--- config.mk ---
export PLATFORM = ihp-sg13g2
export DESIGN_NAME = flash_rd_arbiter
export DESIGN_NICKNAME = d
export VERILOG_FILES = /design/src/rtl/flash_rd_arbiter.sv
export SDC_FILE = /design/constraint.sdc
export NUM_CORES = 1
export LEC_CHECK = 0
export BUFFER_PORTS_ARGS = -buffer_cell sg13g2_buf_2
export CAP_MARGIN = 15
export CORE_UTILIZATION = 57
export CTS_BUF_LIST = sg13g2_buf_4 sg13g2_buf_8
export DETAILED_ROUTE_END_ITERATION = 12
export GPL_TIMING_DRIVEN = 0
export PLACE_DENSITY = 0.92
export SLEW_MARGIN = 30
export SYNTH_ARGS = -nofsm -noshare
export SYNTH_HDL_FRONTEND = slang
export SYNTH_SLANG_ARGS = --single-unit
--- constraint.sdc ---
create_clock -name HCLK -period 2.4 [get_ports HCLK]
set_clock_uncertainty 0.2 [all_clocks]
set_input_delay 0.12 -clock HCLK [delete_from_list [all_inputs] [get_ports HCLK]]
set_output_delay 0.12 -clock HCLK [all_outputs]
set_load 0.02 [all_outputs]
--- src/rtl/flash_rd_arbiter.sv ---
// rtl/flash_rd_arbiter.sv - two-port round-robin read scheduler for the shared flash read engine
//
// Shares one flash read engine between the instruction-fetch port and the data
// port. One engine read is sequenced per buffer miss; repeat reads of the last
// fetched word are answered from a one-entry word buffer.
//
// Ports:
//   HCLK, HRESETn          clock, synchronous active-low reset
//   flush                  invalidate the word buffer
//   i_req/i_addr           instruction-port request (held until i_ack)
//   i_ack/i_rdata          instruction-port one-cycle ack, data held to next ack
//   d_req/d_addr           data-port request (held until d_ack)
//   d_ack/d_rdata          data-port one-cycle ack, data held to next ack
//   eng_start/eng_addr     engine start pulse and word address
//   eng_busy               engine cannot accept a start
//   eng_done/eng_data      engine completion pulse and read word
//   grant                  current engine owner, one-hot {data, instr}

module flash_rd_arbiter #(
    parameter int AW = 24
) (
    input  logic          HCLK,
    input  logic          HRESETn,
    input  logic          flush,
    input  logic          i_req,
    input  logic [AW-1:0] i_addr,
    output logic          i_ack,
    output logic [31:0]   i_rdata,
    input  logic          d_req,
    input  logic [AW-1:0] d_addr,
    output logic          d_ack,
    output logic [31:0]   d_rdata,
    output logic          eng_start,
    output logic [AW-1:0] eng_addr,
    input  logic          eng_busy,
    input  logic          eng_done,
    input  logic [31:0]   eng_data,
    output logic [1:0]    grant
);

    typedef enum logic [1:0] {
        S_IDLE  = 2'd0,
        S_ISSUE = 2'd1,
        S_WAIT  = 2'd2,
        S_RESP  = 2'd3
    } state_t;

    state_t          r_state;
    state_t          w_state_nxt;

    logic            r_i_ack,      w_i_ack_nxt;
    logic            r_d_ack,      w_d_ack_nxt;
    logic            r_eng_start,  w_eng_start_nxt;
    logic [31:0]     r_i_rdata,    w_i_rdata_nxt;
    logic [31:0]     r_d_rdata,    w_d_rdata_nxt;
    logic [AW-1:0]   r_eng_addr,   w_eng_addr_nxt;
    logic [1:0]      r_grant,      w_grant_nxt;
    logic            r_buf_valid,  w_buf_valid_nxt;
    logic [AW-3:0]   r_buf_addr,   w_buf_addr_nxt;
    logic [31:0]     r_buf_data,   w_buf_data_nxt;
    logic            r_last_d,     w_last_d_nxt;   // 1: data port was served last
    logic            r_sel_d,      w_sel_d_nxt;    // port owning the current access

    logic            w_any_req;
    logic            w_sel_i;
    logic [AW-3:0]   w_sel_waddr;
    logic            w_hit;
    logic            w_unused_addr_bits;

    // Byte-lane bits never take part in word selection.
    assign w_unused_addr_bits = &{1'b0, i_addr[1:0], d_addr[1:0]};

    assign w_any_req   = i_req | d_req;
    // Instruction port wins when alone, or when the data port was served last.
    assign w_sel_i     = i_req & (~d_req | r_last_d);
    assign w_sel_waddr = w_sel_i ? i_addr[AW-1:2] : d_addr[AW-1:2];
    // A flush in the same cycle must not be bypassed by a hit.
    assign w_hit       = r_buf_valid & ~flush & (w_sel_waddr == r_buf_addr);

    always_ff @(posedge HCLK) begin
        if (!HRESETn) begin
            r_state     <= S_IDLE;
            r_i_ack     <= 1'b0;
            r_d_ack     <= 1'b0;
            r_eng_start <= 1'b0;
            r_i_rdata   <= '0;
            r_d_rdata   <= '0;
            r_eng_addr  <= '0;
            r_grant     <= 2'b00;
            r_buf_valid <= 1'b0;
            r_buf_addr  <= '0;
            r_buf_data  <= '0;
            r_last_d    <= 1'b1;
            r_sel_d     <= 1'b0;
        end else begin
            r_state     <= w_state_nxt;
            r_i_ack     <= w_i_ack_nxt;
            r_d_ack     <= w_d_ack_nxt;
            r_eng_start <= w_eng_start_nxt;
            r_i_rdata   <= w_i_rdata_nxt;
            r_d_rdata   <= w_d_rdata_nxt;
            r_eng_addr  <= w_eng_addr_nxt;
            r_grant     <= w_grant_nxt;
            r_buf_valid <= w_buf_valid_nxt;
            r_buf_addr  <= w_buf_addr_nxt;
            r_buf_data  <= w_buf_data_nxt;
            r_last_d    <= w_last_d_nxt;
            r_sel_d     <= w_sel_d_nxt;
        end
    end

    always_comb begin
        w_state_nxt     = r_state;
        w_i_ack_nxt     = 1'b0;
        w_d_ack_nxt     = 1'b0;
        w_eng_start_nxt = 1'b0;
        w_i_rdata_nxt   = r_i_rdata;
        w_d_rdata_nxt   = r_d_rdata;
        w_eng_addr_nxt  = r_eng_addr;
        w_grant_nxt     = r_grant;
        w_buf_valid_nxt = r_buf_valid;
        w_buf_addr_nxt  = r_buf_addr;
        w_buf_data_nxt  = r_buf_data;
        w_last_d_nxt    = r_last_d;
        w_sel_d_nxt     = r_sel_d;

        case (r_state)
            S_IDLE: begin
                if (w_any_req) begin
                    w_sel_d_nxt = ~w_sel_i;
                    if (w_hit) begin
                        // Ack is registered, so it appears in RESP.
                        w_state_nxt = S_RESP;
                        if (w_sel_i) begin
                            w_i_ack_nxt   = 1'b1;
                            w_i_rdata_nxt = r_buf_data;
                        end else begin
                            w_d_ack_nxt   = 1'b1;
                            w_d_rdata_nxt = r_buf_data;
                        end
                    end else if (!eng_busy) begin
                        w_state_nxt     = S_ISSUE;
                        w_eng_start_nxt = 1'b1;
                        w_eng_addr_nxt  = {w_sel_waddr, 2'b00};
                        w_grant_nxt     = w_sel_i ? 2'b01 : 2'b10;
                    end
                end
            end
            S_ISSUE: begin
                w_state_nxt = S_WAIT;
            end
            S_WAIT: begin
                if (eng_done) begin
                    w_state_nxt     = S_RESP;
                    w_buf_data_nxt  = eng_data;
                    w_buf_addr_nxt  = r_eng_addr[AW-1:2];
                    w_buf_valid_nxt = ~flush;
                    if (r_sel_d) begin
                        w_d_ack_nxt   = 1'b1;
                        w_d_rdata_nxt = eng_data;
                    end else begin
                        w_i_ack_nxt   = 1'b1;
                        w_i_rdata_nxt = eng_data;
                    end
                end
            end
            S_RESP: begin
                w_state_nxt  = S_IDLE;
                w_last_d_nxt = r_sel_d;
                w_grant_nxt  = 2'b00;
            end
            default: begin
                w_state_nxt = S_IDLE;
            end
        endcase

        if (flush) begin
            w_buf_valid_nxt = 1'b0;
        end
    end

    assign i_ack     = r_i_ack;
    assign d_ack     = r_d_ack;
    assign i_rdata   = r_i_rdata;
    assign d_rdata   = r_d_rdata;
    assign eng_start = r_eng_start;
    assign eng_addr  = r_eng_addr;
    assign grant     = r_grant;

endmodule

--- ihp-sg13g2_excerpts/config.mk ---
# From ihp-sg13g2/config.mk (excerpt)
# The design's config.mk overrides what is set with ?=.
export DONT_USE_CELLS += \
sg13g2_lgcp_1 \
sg13g2_sighold \
sg13g2_slgcp_1 \
sg13g2_dfrbp_2
export CORE_MARGIN ?= 17.5
export PLACE_DENSITY ?= 0.65
export MIN_ROUTING_LAYER    ?= Metal2
export MAX_ROUTING_LAYER    ?= Metal5
--- ihp-sg13g2_excerpts/tech.lef ---
# From ihp-sg13g2/lef/sg13g2_tech.lef (excerpt)
LAYER Metal1
  TYPE ROUTING ;
  DIRECTION HORIZONTAL ;
  PITCH 0.42 ;
  WIDTH 0.16 ;
END Metal1
LAYER Metal2
  TYPE ROUTING ;
  DIRECTION VERTICAL ;
  PITCH 0.48 ;
  WIDTH 0.20 ;
END Metal2
LAYER Metal3
  TYPE ROUTING ;
  DIRECTION HORIZONTAL ;
  PITCH 0.42 ;
  WIDTH 0.20 ;
END Metal3
LAYER Metal4
  TYPE ROUTING ;
  DIRECTION VERTICAL ;
  PITCH 0.48 ;
  WIDTH 0.20 ;
END Metal4
LAYER Metal5
  TYPE ROUTING ;
  DIRECTION HORIZONTAL ;
  PITCH 0.42 ;
  WIDTH 0.20 ;
END Metal5
# From ihp-sg13g2/lef/sg13g2_stdcell.lef (excerpt)
SITE CoreSite
  CLASS CORE ;
  SIZE 0.48 BY 3.78 ;
END CoreSite
--- ihp-sg13g2_excerpts/setRC.tcl ---
# From ihp-sg13g2/setRC.tcl (excerpt)
# kohm/um and pF/um, for estimates until the routed wires are extracted.
set_layer_rc -layer Metal2 -resistance 2.53519E-03 -capacitance 1.69121E-04
set_layer_rc -layer Metal3 -resistance 1.54329E-03 -capacitance 1.82832E-04
set_layer_rc -layer Metal4 -resistance 6.31424E-04 -capacitance 1.66454E-04
set_layer_rc -layer Metal5 -resistance 6.84051E-04 -capacitance 8.57431E-05
set_wire_rc -signal -resistance 2.07259E-03 -capacitance 1.73072E-04
set_wire_rc -clock -resistance 2.48603E-03 -capacitance 1.44812E-04
--- ihp-sg13g2_excerpts/cells.lib ---
/* Excerpt of the cell library that the flow read, with its values unchanged. Cells: for some kinds
   of gate, the type with the most instances after synthesis of the first run. Some cells of the
   worst setup path after synthesis of the first run are included. Delay tables are given for some
   arcs of that path, cut to the rows and columns near its slews and loads. Further tables are
   examples, with their first few index points only. Other cells, attributes and tables are omitted.
   */
/* ihp-sg13g2/lib/sg13g2_stdcell_typ_1p20V_25C.lib */
library (sg13g2_stdcell_typ_1p20V_25C) {
  delay_model : table_lookup;
  capacitive_load_unit (1,pf);
  leakage_power_unit : "1pW";
  time_unit : "1ns";
  voltage_unit : "1V";
  nom_temperature : 25;
  nom_voltage : 1.2;
  operating_conditions (sg13g2_stdcell_typ_1p20V_25C) {
    process : 1;
    temperature : 25;
    voltage : 1.2;
  }
  power_lut_template (POWER_7x7ds1) {
    variable_1 : input_transition_time;
    variable_2 : total_output_net_capacitance;
  }
  lu_table_template (TIMING_DELAY_7x7ds1) {
    variable_1 : input_net_transition;
    variable_2 : total_output_net_capacitance;
  }
  power_lut_template (passive_POWER_7x1ds1) {
    variable_1 : input_transition_time;
  }
  cell (sg13g2_a21oi_1) {
    area : 9.072;
    cell_leakage_power : 114.477;
    pin (Y) {
      direction : "output";
      function : "!((A1*A2)+B1)";
      max_capacitance : 0.3;
    }
    pin (A1) {
      direction : "input";
      capacitance : 0.00301392;
      rise_capacitance : 0.00298592;
      fall_capacitance : 0.00304192;
    }
    pin (A2) {
      direction : "input";
      capacitance : 0.00304949;
      rise_capacitance : 0.00309582;
      fall_capacitance : 0.00300316;
    }
    pin (B1) {
      direction : "input";
      capacitance : 0.00287829;
      rise_capacitance : 0.0029488;
      fall_capacitance : 0.00280779;
    }
  }
  cell (sg13g2_a21oi_2) {
    area : 14.5152;
    pin (Y) {
      direction : "output";
      function : "!((A1*A2)+B1)";
      max_capacitance : 0.6;
      timing () {
        related_pin : "A2";
        timing_sense : negative_unate;
        timing_type : combinational;
        cell_rise (TIMING_DELAY_7x7ds1) {
          index_1 ("0.0186, 0.0966, 0.174");
          index_2 ("0.001, 0.0468, 0.078");
          values ( \
            "0.0509954, 0.185723, 0.276053", \
            "0.0785486, 0.218856, 0.309313", \
            "0.0945351, 0.246691, 0.338073" \
          );
        }
      }
    }
    pin (A1) {
      direction : "input";
      capacitance : 0.00581304;
      rise_capacitance : 0.00575811;
      fall_capacitance : 0.00586796;
    }
    pin (A2) {
      direction : "input";
      capacitance : 0.00608028;
      rise_capacitance : 0.00617136;
      fall_capacitance : 0.0059892;
    }
    pin (B1) {
      direction : "input";
      capacitance : 0.00564011;
      rise_capacitance : 0.00578165;
      fall_capacitance : 0.00549856;
    }
  }
  cell (sg13g2_buf_8) {
    area : 23.5872;
    pin (X) {
      direction : "output";
      function : "A";
      max_capacitance : 2.4;
      timing () {
        related_pin : "A";
        timing_sense : positive_unate;
        timing_type : combinational;
        cell_rise (TIMING_DELAY_7x7ds1) {
          index_1 ("0.0186, 0.0966, 0.174, 0.3294");
          index_2 ("0.001, 0.1872");
          values ( \
            "0.0558704, 0.128711", \
            "0.0936785, 0.167695", \
            "0.118276, 0.194256", \
            "0.153844, 0.234287" \
          );
        }
      }
    }
    pin (A) {
      direction : "input";
      capacitance : 0.00856578;
      rise_capacitance : 0.00870885;
      fall_capacitance : 0.00842272;
    }
  }
  cell (sg13g2_dfrbpq_1) {
    area : 48.9888;
    cell_leakage_power : 510.516;
    pin (Q) {
      direction : "output";
      function : "IQ";
      max_capacitance : 0.3;
    }
    pin (CLK) {
      direction : "input";
      capacitance : 0.00276968;
      rise_capacitance : 0.00296935;
      fall_capacitance : 0.00253673;
      internal_power () {
        rise_power (passive_POWER_7x1ds1) {
          index_1 ("0.0186, 0.0966");
          values ( \
            "0.0110468, 0.0106605" \
          );
        }
      }
    }
    pin (D) {
      direction : "input";
      capacitance : 0.00141962;
      rise_capacitance : 0.00140953;
      fall_capacitance : 0.00142972;
    }
    pin (RESET_B) {
      direction : "input";
      capacitance : 0.00508666;
      rise_capacitance : 0.00509659;
      fall_capacitance : 0.00507838;
    }
    ff (IQ,IQN) {
      clear : "RESET_B'";
      clocked_on : "CLK";
      next_state : "D";
    }
  }
  cell (sg13g2_nand2_1) {
    area : 7.2576;
    cell_leakage_power : 81.2456;
    pin (Y) {
      direction : "output";
      function : "!(A*B)";
      max_capacitance : 0.3;
      internal_power () {
        related_pin : "B";
        rise_power (POWER_7x7ds1) {
          index_1 ("0.0186, 0.0966");
          index_2 ("0.001, 0.0234");
          values ( \
            "0.00191815, 0.00206323", \
            "0.00176814, 0.00192937" \
          );
        }
      }
    }
    pin (A) {
      direction : "input";
      capacitance : 0.00288593;
      rise_capacitance : 0.00292764;
      fall_capacitance : 0.00284422;
    }
    pin (B) {
      direction : "input";
      capacitance : 0.00297812;
      rise_capacitance : 0.00309603;
      fall_capacitance : 0.0028602;
    }
  }
  cell (sg13g2_nand2b_1) {
    area : 9.072;
    pin (Y) {
      direction : "output";
      function : "!(!A_N*B)";
      max_capacitance : 0.3;
      timing () {
        related_pin : "A_N";
        timing_sense : positive_unate;
        timing_type : combinational;
        cell_rise (TIMING_DELAY_7x7ds1) {
          index_1 ("0.0186, 0.0966");
          index_2 ("0.001, 0.0234");
          values ( \
            "0.0520899, 0.117563", \
            "0.0854411, 0.151485" \
          );
        }
      }
    }
    pin (A_N) {
      direction : "input";
      capacitance : 0.00224218;
      rise_capacitance : 0.0022721;
      fall_capacitance : 0.00221226;
    }
    pin (B) {
      direction : "input";
      capacitance : 0.00302537;
      rise_capacitance : 0.00314371;
      fall_capacitance : 0.00290704;
    }
  }
  cell (sg13g2_nor2b_1) {
    area : 9.072;
    cell_leakage_power : 130.258;
    pin (Y) {
      direction : "output";
      function : "!(A+!B_N)";
      max_capacitance : 0.3;
    }
    pin (A) {
      direction : "input";
      capacitance : 0.00292348;
      rise_capacitance : 0.00299738;
      fall_capacitance : 0.00284958;
    }
    pin (B_N) {
      direction : "input";
      capacitance : 0.00226593;
      rise_capacitance : 0.00229613;
      fall_capacitance : 0.00223574;
    }
  }
  cell (sg13g2_o21ai_1) {
    area : 9.072;
    cell_leakage_power : 126.64;
    pin (Y) {
      direction : "output";
      function : "!((A1+A2)*B1)";
      max_capacitance : 0.3;
    }
    pin (A1) {
      direction : "input";
      capacitance : 0.00337155;
      rise_capacitance : 0.00346418;
      fall_capacitance : 0.00327892;
    }
    pin (A2) {
      direction : "input";
      capacitance : 0.0033406;
      rise_capacitance : 0.00352754;
      fall_capacitance : 0.00315366;
    }
    pin (B1) {
      direction : "input";
      capacitance : 0.00320963;
      rise_capacitance : 0.00329962;
      fall_capacitance : 0.00311964;
    }
  }
  cell (sg13g2_or4_1) {
    area : 14.5152;
    pin (X) {
      direction : "output";
      function : "(A+B+C+D)";
      max_capacitance : 0.3;
      timing () {
        related_pin : "C";
        timing_sense : positive_unate;
        timing_type : combinational;
        cell_fall (TIMING_DELAY_7x7ds1) {
          index_1 ("0.174, 0.3294, 0.6408");
          index_2 ("0.001, 0.0234");
          values ( \
            "0.213231, 0.301363", \
            "0.247228, 0.338341", \
            "0.297217, 0.393971" \
          );
        }
      }
    }
    pin (A) {
      direction : "input";
      capacitance : 0.00258785;
      rise_capacitance : 0.00260102;
      fall_capacitance : 0.00257468;
    }
    pin (B) {
      direction : "input";
      capacitance : 0.00249715;
      rise_capacitance : 0.00253225;
      fall_capacitance : 0.00246206;
    }
    pin (C) {
      direction : "input";
      capacitance : 0.00246439;
      rise_capacitance : 0.00251537;
      fall_capacitance : 0.00241342;
    }
    pin (D) {
      direction : "input";
      capacitance : 0.00238229;
      rise_capacitance : 0.00248657;
      fall_capacitance : 0.00227801;
    }
  }
}
# After elaboration in Yosys (flattened, before gate mapping)
# Index checks and enable logic that the tools add are counted.
# totals
wordCells	88
regBits	150
# op_classes
eq_ne	14
n_bitwise	13
n_mux	36
reduce_logical	12
# ops
operator	n
$mux W32	10
$pmux W32 S2	2
$eq A22 B22 Y1	1
$mux W22	1
$ne A2 B2 Y1 const B	9
$mux W2	8
$reduce_and A6 Y1	2
$mux W1	11
$not A1 Y1	8
$pmux W2 S4	1
$reduce_and A4 Y1	2
$eq A2 B2 Y1 const B	2
$pmux W1 S2	2
$pmux W2 S2	1
$reduce_and A2 Y1	2
$reduce_bool A2 Y1	2
$reduce_or A4 Y1	1
$and A1 B1 Y1	3
$ne A3 B3 Y1 const B	1
$reduce_and A3 Y1	1
$eq A2 B1 Y1 const B	1
$logic_not A2 Y1	1
$or A1 B1 Y1	2
$reduce_or A2 Y1	1

# Longest topological paths before layout
# Gate-level depths: netlist of the first run.
# logic_depth
ltp_word	9
ltp_mapped	13

# Worst setup path before layout of the first run
# No wires, ideal clock.
# synth_timing
path_type	flip-flop to flip-flop
startpoint	register r_last_d
endpoint	register r_i_rdata[10], in the netlist i_rdata[10]
path_slack_ns	0.525
period_less_slack_ns	1.875
n_path_buf	3
path_stages_with_launch	12
arrival_time_ns	1.553
setup_time_ns	0.122
cell_sequence	dfrbpq_1 > nand2b_1 > buf_8 > buf_8 > nand3_1 > and2_1 > a221oi_1 > nand4_1 > or4_1 > a21oi_2 > buf_8 > o21ai_1
# synth_between
elab_chain_cells	7
word_cells_on_any_way	8
classes_between	3 x eq/ne; 1 x mux; 3 x bitwise; 1 x reduce/logical
# synth_rtl
item	line_no	rtl
start, declared	61	logic r_last_d, w_last_d_nxt;
start signal, assigned	107	r_last_d <= w_last_d_nxt;
$or A1 B1 Y1 *	75	assign w_sel_i = i_req & (~d_req | r_last_d);
$and A1 B1 Y1 *	75	
$mux W22	76	assign w_sel_waddr = w_sel_i ? i_addr[AW-1:2] : d_addr[AW-1:2];
$eq A22 B22 Y1	78	assign w_hit = r_buf_valid & ~flush & (w_sel_waddr == r_buf_addr);
$and A1 B1 Y1	78	
$ne A2 B2 Y1 (no line)	--	
$reduce_and A6 Y1 (no line) *	--	
end signal, assigned	100	r_i_rdata <= w_i_rdata_nxt;
end, declared	54	logic [31:0] r_i_rdata, w_i_rdata_nxt;
# Every way passes the cells marked *; elsewhere a longest branch is shown, timed or not.
# A chain may end at the register's enable or synchronous reset.

# Worst setup path in the final report of the first run
# layout_timing
startpoint	register r_last_d
endpoint	register r_d_rdata[13], in the netlist d_rdata[13]
# layout_between
elab_chain_cells	7
word_cells_on_any_way	8
classes_between	3 x eq/ne; 1 x mux; 3 x bitwise; 1 x reduce/logical
# layout_rtl
item	line_no	rtl
$or A1 B1 Y1 *	75	
$and A1 B1 Y1 *	75	
$mux W22	76	
$eq A22 B22 Y1	78	
$and A1 B1 Y1	78	
$ne A2 B2 Y1 (no line)	--	
$reduce_and A6 Y1 (no line) *	--	
end signal, assigned	101	r_d_rdata <= w_d_rdata_nxt;
end, declared	55	logic [31:0] r_d_rdata, w_d_rdata_nxt;
# Marked as above.

# Cells and area after synthesis of the first run, for the excerpt's cell types
# synth_cells_by_type
cell_type	n	total_area_um2
dfrbpq_1	150	7348.3
nand2_1	134	972.5
a21oi_1	78	707.6
nor2b_1	61	553.4
o21ai_1	54	489.9
nand2b_1	17	154.2
buf_8	15	353.8
or4_1	2	29.0
a21oi_2	1	14.5
types not in the excerpt (25)	378	3741.1
all cells	890	14364.5

# Cell delays on the worst setup path before layout of the first run
# No wires, ideal clock.
# synth_path_start
path_type	flip-flop to flip-flop
launch_clock_arrival_ns	0.0000
# synth_path_arcs
cell_type	pins	edges	input_transition_ns	load_pF	cell_delay_ns	out_arrival_ns
dfrbpq_1	CLK -> Q	rise -> rise	0.0000	0.0140	0.1850	0.1850
nand2b_1	A_N -> Y	rise -> rise	0.0668	0.0087	0.0954	0.2804
buf_8	A -> X	rise -> rise	0.0489	0.0188	0.0776	0.3579
buf_8	A -> X	rise -> rise	0.0243	0.0294	0.0698	0.4277
nand3_1	C -> Y	rise -> fall	0.0283	0.0085	0.1058	0.5335
and2_1	A -> X	fall -> fall	0.0936	0.0057	0.1006	0.6342
a221oi_1	A2 -> Y	fall -> rise	0.0306	0.0031	0.1422	0.7763
nand4_1	D -> Y	rise -> fall	0.1093	0.0120	0.2015	0.9778
or4_1	C -> X	fall -> fall	0.1746	0.0060	0.2330	1.2108
a21oi_2	A2 -> Y	fall -> rise	0.0531	0.0330	0.1592	1.3700
buf_8	A -> X	rise -> rise	0.1640	0.0347	0.1288	1.4988
o21ai_1	A1 -> Y	rise -> fall	0.0371	0.0014	0.0546	1.5534
# synth_capture
arrival_time_ns	1.5534
t_required_ns	2.0782
path_slack_ns	0.5249

==> metrics.md, run 1 <==
| Metric | Value |
|---|---|
| Final Util | `85.0%` |
| Period utilisation layout | `110%` |
| GR Overflow Total | `0` |
| Initial core utilization | `58.5%` |
| Unrepaired setup endpoints after global routing | `yes` |
| Yosys cell types | `34` |
| Seq/Total Area, Yosys | `51.2%` |
| H-tree depth | `5` |
| Syn_area_per_cell | `16.1 sq um` |
| Most frequent cell after synthesis | `dfrbpq_1` |
| Clock power frac | `35.8%` |
| DP Area | `17,500 sq um` |
| R2R cell count | `18` |
| Logic pwr share | `11.5%` |
| Status | `finished with violations` |
| Post-DR wirelength/cell | `37.2 um` |
| Mux share of post-synthesis cell area | `5.43%` |
| Hold Vio Cnt, Final | `0` |
| Vias | `10,000` |
| Final instance area | `20,900 sq um` |
| Max-fanout violation count | `1` |
| Switching Fraction | `20.1%` |
| Top FF cell, synth | `dfrbpq_1` |
| Reg2reg end | `d_rdata[13]$_SDFFE_PN0P_` |
| Latest clock arrival within the worst-skew pair | `0.32 ns` |
| Worst setup SP type | `flip-flop` |
| Max-Cap Viols | `0` |
| Clk slew on worst S/H paths | `0.03 ns` |
| IO Port Bufs | `170` |
| Hold WC Path Type | `input pin to flip-flop` |
| Post-Syn Instances | `890` |
| Drt first pass iters | `5` |
| Simple-gate share of the synthesized area | `25.7%` |
| Post-synthesis xor/xnor area fraction | `0.909%` |
| WS Path Type | `flip-flop to flip-flop` |
| CTS Sinks | `150` |
| Hold Crit Depth | `4` |
| Wire length on Metal4 | `9900 um` |
| DRC violations left | `0` |
| DRT Metal2 WL | `23,600 um` |
| Total power | `6.66 mW` |
| Global-route wire length before repair | `69,000 um` |
| TAP cells | `0` |
| Core footprint | `24,500 sq um` |
| Routed WL | `53,500 um` |
| Synth area leaders | `dfrbpq_1 51%, nand2_1 6.8%, mux2_1 5.4%` |
| Peak VDD IR | `5050 uV` |
| DRT antenna net count | `0` |
| Synth top area share | `51.2%` |
| CP Launch Point | `r_last_d$_SDFFE_PN1P_` |
| Cell area after synthesis | `14,400 sq um` |
| HPWL after detailed placement | `30,600 um` |
| CP Capture Point | `d_rdata[13]$_SDFFE_PN0P_` |
| Crit. End Element | `flip-flop` |
| Required @ worst endpoint | `2.36 ns` |
| # IOs | `180` |
| Total CTS buffers | `49` |
| Cell Pwr Density | `319 nW/um^2` |
| GRT Util Overall | `16.4%` |
| Critical R2R Launch | `r_last_d$_SDFFE_PN1P_` |
| P&R area growth vs syn | `45.2%` |
| Largest family of logic cells by synthesized area | `simple AND/OR/NAND/NOR gates` |
| Slew margin rel. | `86.5%` |
| Initial antenna violation count | `0` |
| Antenna Cells | `0` |
| DR vias/cell | `6.99` |
| Register-to-register setup slack | `-0.23 ns` |
| Post-synthesis compound-gate area fraction | `10.2%` |
| Violated checks | `max-fanout violations, negative setup slack` |
| Number of nets in the layout | `1,517` |
| Leading area contributor after synthesis | `dfrbpq_1` |
| Die Footprint | `37,500 sq um` |
| Fmax | `380 MHz` |
| Die height | `194 um` |
| Worst setup margin | `-0.233 ns` |
| Post-synthesis register bit count | `150` |
| Sw Pwr | `1.34 mW` |
| Clock Tree Buf Depth | `3` |
| Tightest Pin Transition | `0.340 ns` |
| Leak | `451 nW` |
| Reg power frac | `52.8%` |
| Chip width | `194 um` |
| Tmin final | `2.63 ns` |
| P_int | `5.32 mW` |
| Vias in the first global route | `9,028` |
| CTS tree | `built` |
| Commonest cells post-synth | `150 x dfrbpq_1, 134 x nand2_1, 78 x a21oi_1, 72 x nand3_1, 61 x nor2b_1` |
| Wire length on Metal3 | `19,300 um` |
| Slew Viols, Final | `0` |
| Drt first-iter violations | `1,542` |
| Finish-stage setup viols | `83` |
| Floorplan row count | `41` |
| Setup WS pre-CTS | `-0.585 ns` |
| Yosys synthesis warning count | `1` |
| CP max FO | `8` |
| CP Data Arrival Time | `2.59 ns` |
| Largest net degree at the start of global routing | `17` |
| Share of cells above drive strength 1 | `22.2%` |
| GPL Wtd Cong | `0.589` |
| Clock Tree Root | `buf_8` |
## layout make-up
cell class,count,area [sq um]
tie,152,1100
multi-input combinational,640,6330
timing repair buffer,340,3880
clock inverter,10,54.4
sequential,150,7350
inverter,26,143
fill,675,3690
clock buffer,49,1160
buffer,71,840
## per-stage QoR
stage | hold slack [ns] | cells | TNS (ns)
floorplan | -0.0213 | 1040 | 0
global placement | 0.0471 | 1210 | 0
detailed placement | 0.0659 | 1274 | -29.23
CTS | 0.00712 | 1424 | 0
global route | 0.0282 | 1438 | -12.05
finish | 0.0400 | 1438 | -8.08
## sequential cells by signal, indices dropped and copies added (netlist names)
name         count
i_rdata         32
r_state          2
r_buf_data      32
grant            2
d_ack            1
r_buf_valid      1
r_last_d         1
eng_addr        22
eng_start        1
i_ack            1
r_sel_d          1
r_buf_addr      22
d_rdata         32
## kinds of logic (layout without fill, tap and decap cells)
family / count (synthesis) / count (layout)
buffers and inverters: 98 / 496
and+or+nand+nor: 436 / 436
muxes: 43 / 43
xor gates and xnor gates: 9 / 9
DFF: 150 / 150
AOI/OAI and AO/OA: 152 / 152
other: 2 / 152
## placed cells by master, fill, tap and decap left out, types with 40 or more instances in the layout
master	netlist	final
buf_2	4	181
tiehi	1	150
dfrbpq_1	150	149
nand2_1	134	134
buf_1	50	110
dlygate4sd3_1	0	80
nand3_1	72	72
a21oi_1	78	70
buf_8	15	69
o21ai_1	54	54
nor2_1	59	54
nor2b_1	61	53
mux2_1	43	43
nor3_1	58	40
## power groups by stage
stage | logic, mW | registers [mW] | clock network [mW]
global route | 0.792 | 3.52 | 2.48
global placement | 0.486 | 3.53 | 0
floorplan | 0.290 | 3.55 | 0
detailed placement | 0.531 | 3.53 | 0
CTS | 0.634 | 3.51 | 2.31
finish | 0.763 | 3.51 | 2.38
## metal layers
| layer | track usage [%] | share of wire (%) |
|---|---|---|
| Metal2 | 41.6 | 44 |
| Metal5 | 0.218 | 1.3 |
| Metal4 | 4.68 | 19 |
| Metal3 | 21.8 | 36 |
## critical path: stages (launching register included)
cell and delay (ns):
dfrbpq_2 0.21, nand2b_1 0.14, buf_8 0.12, buf_16 0.07
buf_16 0.07, nand3_1 0.07, buf_2 0.10, a21oi_2 0.08
nor4_2 0.21, nand4_1 0.19, buf_4 0.13, o21ai_1 0.17
buf_2 0.14, buf_8 0.08, buf_16 0.08, buf_8 0.07
buf_4 0.12, nor2_1 0.06, nor3_1 0.15
## how the worst min path moves through the flow
stage | startpoint | slack (ns) | end
after global placement | flush | 0.05 | r_buf_valid$_SDFFE_PP0P_
after global routing | eng_done | 0.03 | r_buf_data[7]$_SDFFE_PN0P_
after CTS | i_addr[4] | 0.007 | eng_addr[4]$_SDFFE_PN0P_
after detailed placement | flush | 0.07 | r_buf_valid$_SDFFE_PP0P_
final | eng_done | 0.04 | r_buf_data[12]$_SDFFE_PN0P_
after floorplan | flush | -0.02 | r_buf_valid$_SDFFE_PP0P_
## timing repair
item	in CTS	in global routing
pin swaps	5	21
setup buffers	11	19
setup endpoints to repair	88	84
resized for setup	29	81
gates cloned	0	0
endpoints found under the hold margin	122	0
hold buffers	80	0
No activity file was read; power rests on OpenSTA's default activity.
==> run 2: changes to the inputs <==
--- a/config.mk
+++ b/config.mk
@@ -12,6 +12,7 @@
 export DETAILED_ROUTE_END_ITERATION = 12
 export GPL_TIMING_DRIVEN = 0
 export PLACE_DENSITY = 0.92
+export REMOVE_ABC_BUFFERS = 1
 export SLEW_MARGIN = 30
 export SYNTH_ARGS = -nofsm -noshare
 export SYNTH_HDL_FRONTEND = slang
==> metrics.md, run 2 (synthesis results as in run 1) <==
| Metric | Value |
|---|---|
| Status | `finished with violations` |
| Violated checks | `max-fanout violations, negative setup slack` |
| Total CTS buffers | `49` |
| Post-DR wirelength/cell | `31.3 um` |
| Leak | `470 nW` |
| Commonest non-fill, non-tap cell in the layout | `buf_2` |
| Cell Pwr Density | `327 nW/um^2` |
| Crit-path leading delay family | `buffers and inverters` |
| Worst path bufs/invs | `5` |
| Initial antenna violation count | `0` |
| Peak VDD IR | `3810 uV` |
| Drt first-iter violations | `1,106` |
| Final instance area | `19,900 sq um` |
| IO Port Bufs | `173` |
| TAP cells | `0` |
| Most frequent cells in the layout | `203 x buf_2, 150 x tiehi, 149 x dfrbpq_1, 133 x nand2_1` |
| Latest clock arrival within the worst-skew pair | `0.31 ns` |
| HPWL after detailed placement | `28,200 um` |
| Hold WC Path Type | `flip-flop to flip-flop` |
| Tmin final | `2.42 ns` |
| Finish-stage setup viols | `4` |
| Die Footprint | `37,500 sq um` |
| Slowest CP cell | `a221oi_1` |
| Routed WL | `44,000 um` |
| DRC violations left | `0` |
| Hold Vio Cnt, Final | `0` |
| GR Overflow Total | `0` |
| CTS tree | `built` |
| Total power | `6.52 mW` |
| Slew Viols, Final | `0` |
| Critical-path cell list | `nor2b_2 -> buf_2 -> buf_4 -> o21ai_1 -> and2_1 -> a221oi_1 -> nand4_1 -> buf_2 -> o21ai_1 -> buf_2 -> buf_2 -> mux2_1 -> nor2_1` |
| CP max FO | `8` |
| WS Path Type | `flip-flop to flip-flop` |
| Setup WS pre-CTS | `-0.907 ns` |
| Initial core utilization | `58.5%` |
| Max stage delay on crit path | `0.22 ns` |
| Global-route wire length before repair | `64,300 um` |
| Final setup TNS | `-0.0362 ns` |
| # IOs | `180` |
| Clk slew on worst S/H paths | `0.03 ns` |
| CP Data Arrival Time | `2.40 ns` |
| Crit. End Element | `flip-flop` |
| Clock Tree Root | `buf_8` |
| P&R area growth vs syn | `38.8%` |
| Number of nets in the layout | `1,484` |
| R2R cell count | `13` |
| Chip width | `194 um` |
| DR vias/cell | `6.36` |
| Drt first pass iters | `5` |
| Largest net degree at the start of global routing | `17` |
| Worst setup margin | `-0.0237 ns` |
| WP depth | `13` |
| DRT antenna net count | `0` |
| GRT Util Overall | `15.2%` |
| Fmax | `413 MHz` |
| Hold Crit Depth | `2` |
| DP Area | `17,000 sq um` |
| Worst setup SP type | `flip-flop` |
| H-tree depth | `5` |
| Max-Cap Viols | `0` |
| Die height | `194 um` |
| Period utilisation layout | `101%` |
| Vias in the first global route | `8,490` |
| Share of cells above drive strength 1 | `20.3%` |
| CTS Sinks | `150` |
| Vias | `8,937` |
| Clock Tree Buf Depth | `3` |
| Fin Hold WS | `0.0933 ns` |
| Slew margin rel. | `90.5%` |
| Max-fanout violation count | `1` |
| Antenna Cells | `0` |
| Required @ worst endpoint | `2.38 ns` |
| Tightest Pin Transition | `0.238 ns` |
| CP most frequent cell | `buf_2` |
| Core footprint | `24,500 sq um` |
| GPL Wtd Cong | `0.572` |
| Floorplan row count | `41` |
## run 2: changes by cell type in the layout (fill, tap and decap cells not counted), moves of 16 or more
cell,before,now
buf_8,69,53
buf_1,110,80
nor3_1,40,58
nor3_2,18,0
buf_2,181,203
## run 2: cell type report
cell class                 instances  area [sq um]
multi-input combinational        640          6150
tie                              152          1100
clock buffer                      49          1160
fill                             815          4610
sequential                       150          7350
inverter                          26           143
timing repair buffer             378          3980
clock inverter                    10          54.4
## run 2: per-layer routing
layer | GRT usage (%) | vias to the layer above | routed length [um]
Metal5 | 0 | - | 108
Metal1 | - | 4026 | -
Metal2 | 39.9 | 4128 | 21500
Metal4 | 1.97 | 21 | 5170
Metal3 | 21.2 | 762 | 17300
## run 2: tightest hold or removal path, cell delays in order, from the launching register on
cell,delay [ns]
dfrbpq_1,0.17
nand2_1,0.04
o21ai_1,0.05
## run 2: final timing paths
check	startpoint	endpoint	slack, ns
worst min register to register	i_rdata[13]$_SDFFE_PN0P_	i_rdata[13]$_SDFFE_PN0P_	0.09
worst max register to register	r_last_d$_SDFFE_PN1P_	eng_addr[5]$_SDFFE_PN0P_	-0.02
worst max-delay path	r_last_d$_SDFFE_PN1P_	eng_addr[5]$_SDFFE_PN0P_	-0.02
worst min-delay path	i_rdata[13]$_SDFFE_PN0P_	i_rdata[13]$_SDFFE_PN0P_	0.09
## run 2: stage by stage
stage | utilization, % | cells
after global routing | 81.2 | 1405
after global placement | 66.1 | 1141
after CTS | 80.2 | 1397
final | 81.2 | 1405
after detailed placement | 69.3 | 1249
after floorplan | - | 968
## run 2: where the power goes
| group | internal, mW | switching, mW |
|---|---|---|
| clock | 1.51 | 0.852 |
| combinational | 0.286 | 0.361 |
| sequential | 3.48 | 0.0350 |
| total | 5.27 | 1.25 |
## run 2: repair_timing
| item | CTS | global route |
|---|---|---|
| setup buffers | 14 | 10 |
| setup endpoints to repair | 93 | 107 |
| endpoints found under the hold margin | 121 | 0 |
| hold buffers | 80 | 0 |
| resized for setup | 28 | 43 |
| cloned | 0 | 0 |
| pin swaps | 4 | 10 |
==> run 3: changes to the inputs <==
--- a/config.mk
+++ b/config.mk
@@ -7,11 +7,12 @@
 export LEC_CHECK = 0
 export BUFFER_PORTS_ARGS = -buffer_cell sg13g2_buf_2
 export CAP_MARGIN = 15
-export CORE_UTILIZATION = 57
+export CORE_MARGIN = 35
+export CORE_UTILIZATION = 61
 export CTS_BUF_LIST = sg13g2_buf_4 sg13g2_buf_8
 export DETAILED_ROUTE_END_ITERATION = 12
 export GPL_TIMING_DRIVEN = 0
-export PLACE_DENSITY = 0.92
+export PLACE_DENSITY = 0.95
 export REMOVE_ABC_BUFFERS = 1
 export SLEW_MARGIN = 30
 export SYNTH_ARGS = -nofsm -noshare
==> constraint.sdc (replaced) <==
create_clock -name HCLK -period 2.8 [get_ports HCLK]
set_clock_uncertainty 0.2 [all_clocks]
set_input_delay 0.14 -clock HCLK [delete_from_list [all_inputs] [get_ports HCLK]]
set_output_delay 0.14 -clock HCLK [all_outputs]
set_load 0.02 [all_outputs]
==> metrics.md, run 3 (synthesis results as in run 1) <==
| Metric | Value |
|---|---|
| Peak VDD IR | `5370 uV` |
| Commonest non-fill, non-tap cell in the layout | `buf_2` |
| Worst setup margin | `0.0205 ns` |
| Die Footprint | `49,900 sq um` |
| Worst setup SP type | `flip-flop` |
| Slew Viols, Final | `0` |
| Sw Pwr | `1.10 mW` |
| DR vias/cell | `6.61` |
| TAP cells | `0` |
| Vias in the first global route | `8,644` |
| IO Port Bufs | `173` |
| HPWL after detailed placement | `30,300 um` |
| Fmax | `360 MHz` |
| P_int | `4.50 mW` |
| Drt first pass iters | `5` |
| Tmin final | `2.78 ns` |
| Number of nets in the layout | `1,461` |
| Setup WS pre-CTS | `-0.722 ns` |
| WS Path Type | `flip-flop to flip-flop` |
| Largest net degree at the start of global routing | `17` |
| Post-DR wirelength/cell | `34.8 um` |
| Die height | `223 um` |
| CP max FO | `8` |
| Vias | `9,139` |
| Crit. End Element | `flip-flop` |
| Clock power frac | `36.7%` |
| H-tree depth | `5` |
| Tightest Pin Transition | `0.243 ns` |
| # fillers | `687` |
| Chip width | `223 um` |
| Floorplan row count | `39` |
| # IOs | `180` |
| Final instance area | `19,500 sq um` |
| Switching Fraction | `19.6%` |
| DRC violations left | `0` |
| Finish-stage setup viols | `0` |
| Clock Tree Root | `buf_8` |
| DRT antenna net count | `0` |
| P&R area growth vs syn | `35.6%` |
| R2R cell count | `16` |
| Hold WC Path Type | `input pin to flip-flop` |
| Required @ worst endpoint | `2.78 ns` |
| Status | `finished with violations` |
| GRT Util Overall | `12.2%` |
| CTS Sinks | `150` |
| Period utilisation layout | `99.3%` |
| CP Capture Point | `d_rdata[25]$_SDFFE_PN0P_` |
| Register-to-register setup slack | `0.02 ns` |
| Latest clock arrival within the worst-skew pair | `0.31 ns` |
| Initial core utilization | `63.6%` |
| Total CTS buffers | `49` |
| Share of cells above drive strength 1 | `17.9%` |
| Critical R2R Launch | `r_last_d$_SDFFE_PN1P_` |
| Violated checks | `max-fanout violations` |
| Max-fanout violation count | `1` |
| Global-route wire length before repair | `69,700 um` |
| Most frequent cells in the layout | `191 x buf_2, 150 x dfrbpq_1, 150 x tiehi, 134 x nand2_1, 88 x buf_1` |
| Slew margin rel. | `90.3%` |
| Reg2reg end | `d_rdata[25]$_SDFFE_PN0P_` |
| Leak | `366 nW` |
| Routed WL | `48,100 um` |
| Core footprint | `22,600 sq um` |
| Hold Vio Cnt, Final | `0` |
| Logic pwr share | `9.6%` |
| Cell Pwr Density | `287 nW/um^2` |
| Initial antenna violation count | `0` |
| Drt first-iter violations | `1,014` |
| Clock Tree Buf Depth | `3` |
| DP Area | `17,000 sq um` |
| GPL Wtd Cong | `0.549` |
| Clk slew on worst S/H paths | `0.03 ns` |
| Max-Cap Viols | `0` |
| CTS tree | `built` |
| GR Overflow Total | `0` |
| Antenna Cells | `0` |
| Reg power frac | `53.8%` |
| CP Data Arrival Time | `2.76 ns` |
| Total power | `5.60 mW` |
| CP Launch Point | `r_last_d$_SDFFE_PN1P_` |
## run 3: layer usage
layer   routed length [um]  track usage (%)  part of all wire, %  up-vias
Metal5                 176                0                 0.37        -
Metal4                6380             2.23                   13       38
Metal3               18800             17.0                   39      842
Metal2               22800             31.3                   47     4290
Metal1                   -                -                    -     3969
## run 3: worst max-delay path: stages (launching register included)
cell and delay (ns):
dfrbpq_1 0.23, nand2b_1 0.11, buf_1 0.12, buf_2 0.14
nand2_1 0.08, buf_2 0.16, a21oi_1 0.14, nor4_1 0.20
nand4_1 0.13, buf_4 0.12, o21ai_1 0.16, buf_2 0.15
buf_2 0.12, buf_2 0.15, buf_2 0.17, nor2b_1 0.20
nor3_2 0.07
## run 3: power groups by stage
stage | Combinational [mW] | Clock, mW | Sequential, mW
4_1_cts | 0.495 | 2.00 | 3.01
3_3_place_gp | 0.410 | 0 | 3.03
6_report | 0.537 | 2.05 | 3.01
3_5_place_dp | 0.417 | 0 | 3.03
5_1_grt | 0.569 | 2.13 | 3.01
2_1_floorplan | 0.225 | 0 | 3.05
## run 3: worst min-delay path by stage
stage	start	to	slack, ns	cells after the start
3_3_place_gp	flush	r_buf_valid$_SDFFE_PP0P_	0.06	2
6_report	i_addr[23]	eng_addr[23]$_SDFFE_PN0P_	0.03	4
3_5_place_dp	flush	r_buf_valid$_SDFFE_PP0P_	0.07	2
4_1_cts	i_addr[23]	eng_addr[23]$_SDFFE_PN0P_	0.004	4
5_1_grt	i_addr[5]	eng_addr[5]$_SDFFE_PN0P_	0.02	5
2_1_floorplan	flush	r_buf_valid$_SDFFE_PP0P_	-0.001	1
## run 3: stage by stage
stage	cells	util, %	setup TNS [ns]	hold slack [ns]
floorplan	968	-	-151.88	-0.00128
global placement	1141	71.9	-408.95	0.0648
detailed placement	1248	75.3	-40.35	0.0681
CTS	1381	86.2	0	0.00435
global route	1382	86.3	-0.00792	0.0194
finish	1382	86.3	0	0.0276
## run 3: final cells by class
cell class	count	area (sq um)	area share, %
flip-flops and latches	150	7350	37.7
multi-input cells	640	6070	31.2
repair buffers	355	3610	18.5
clock buffers	49	1160	5.93
tie cells	152	1100	5.66
inverters	26	143	0.736
clock inverters	10	54.4	0.279
## run 3: repair_timing
item                                   4_1_cts  5_1_grt
hold buffers                                74        0
setup buffers                                3        2
setup endpoints to repair                   76       52
gates resized for setup                     10       11
pin swaps                                    2        2
endpoints found under the hold margin      118        0
gates cloned                                 0        0
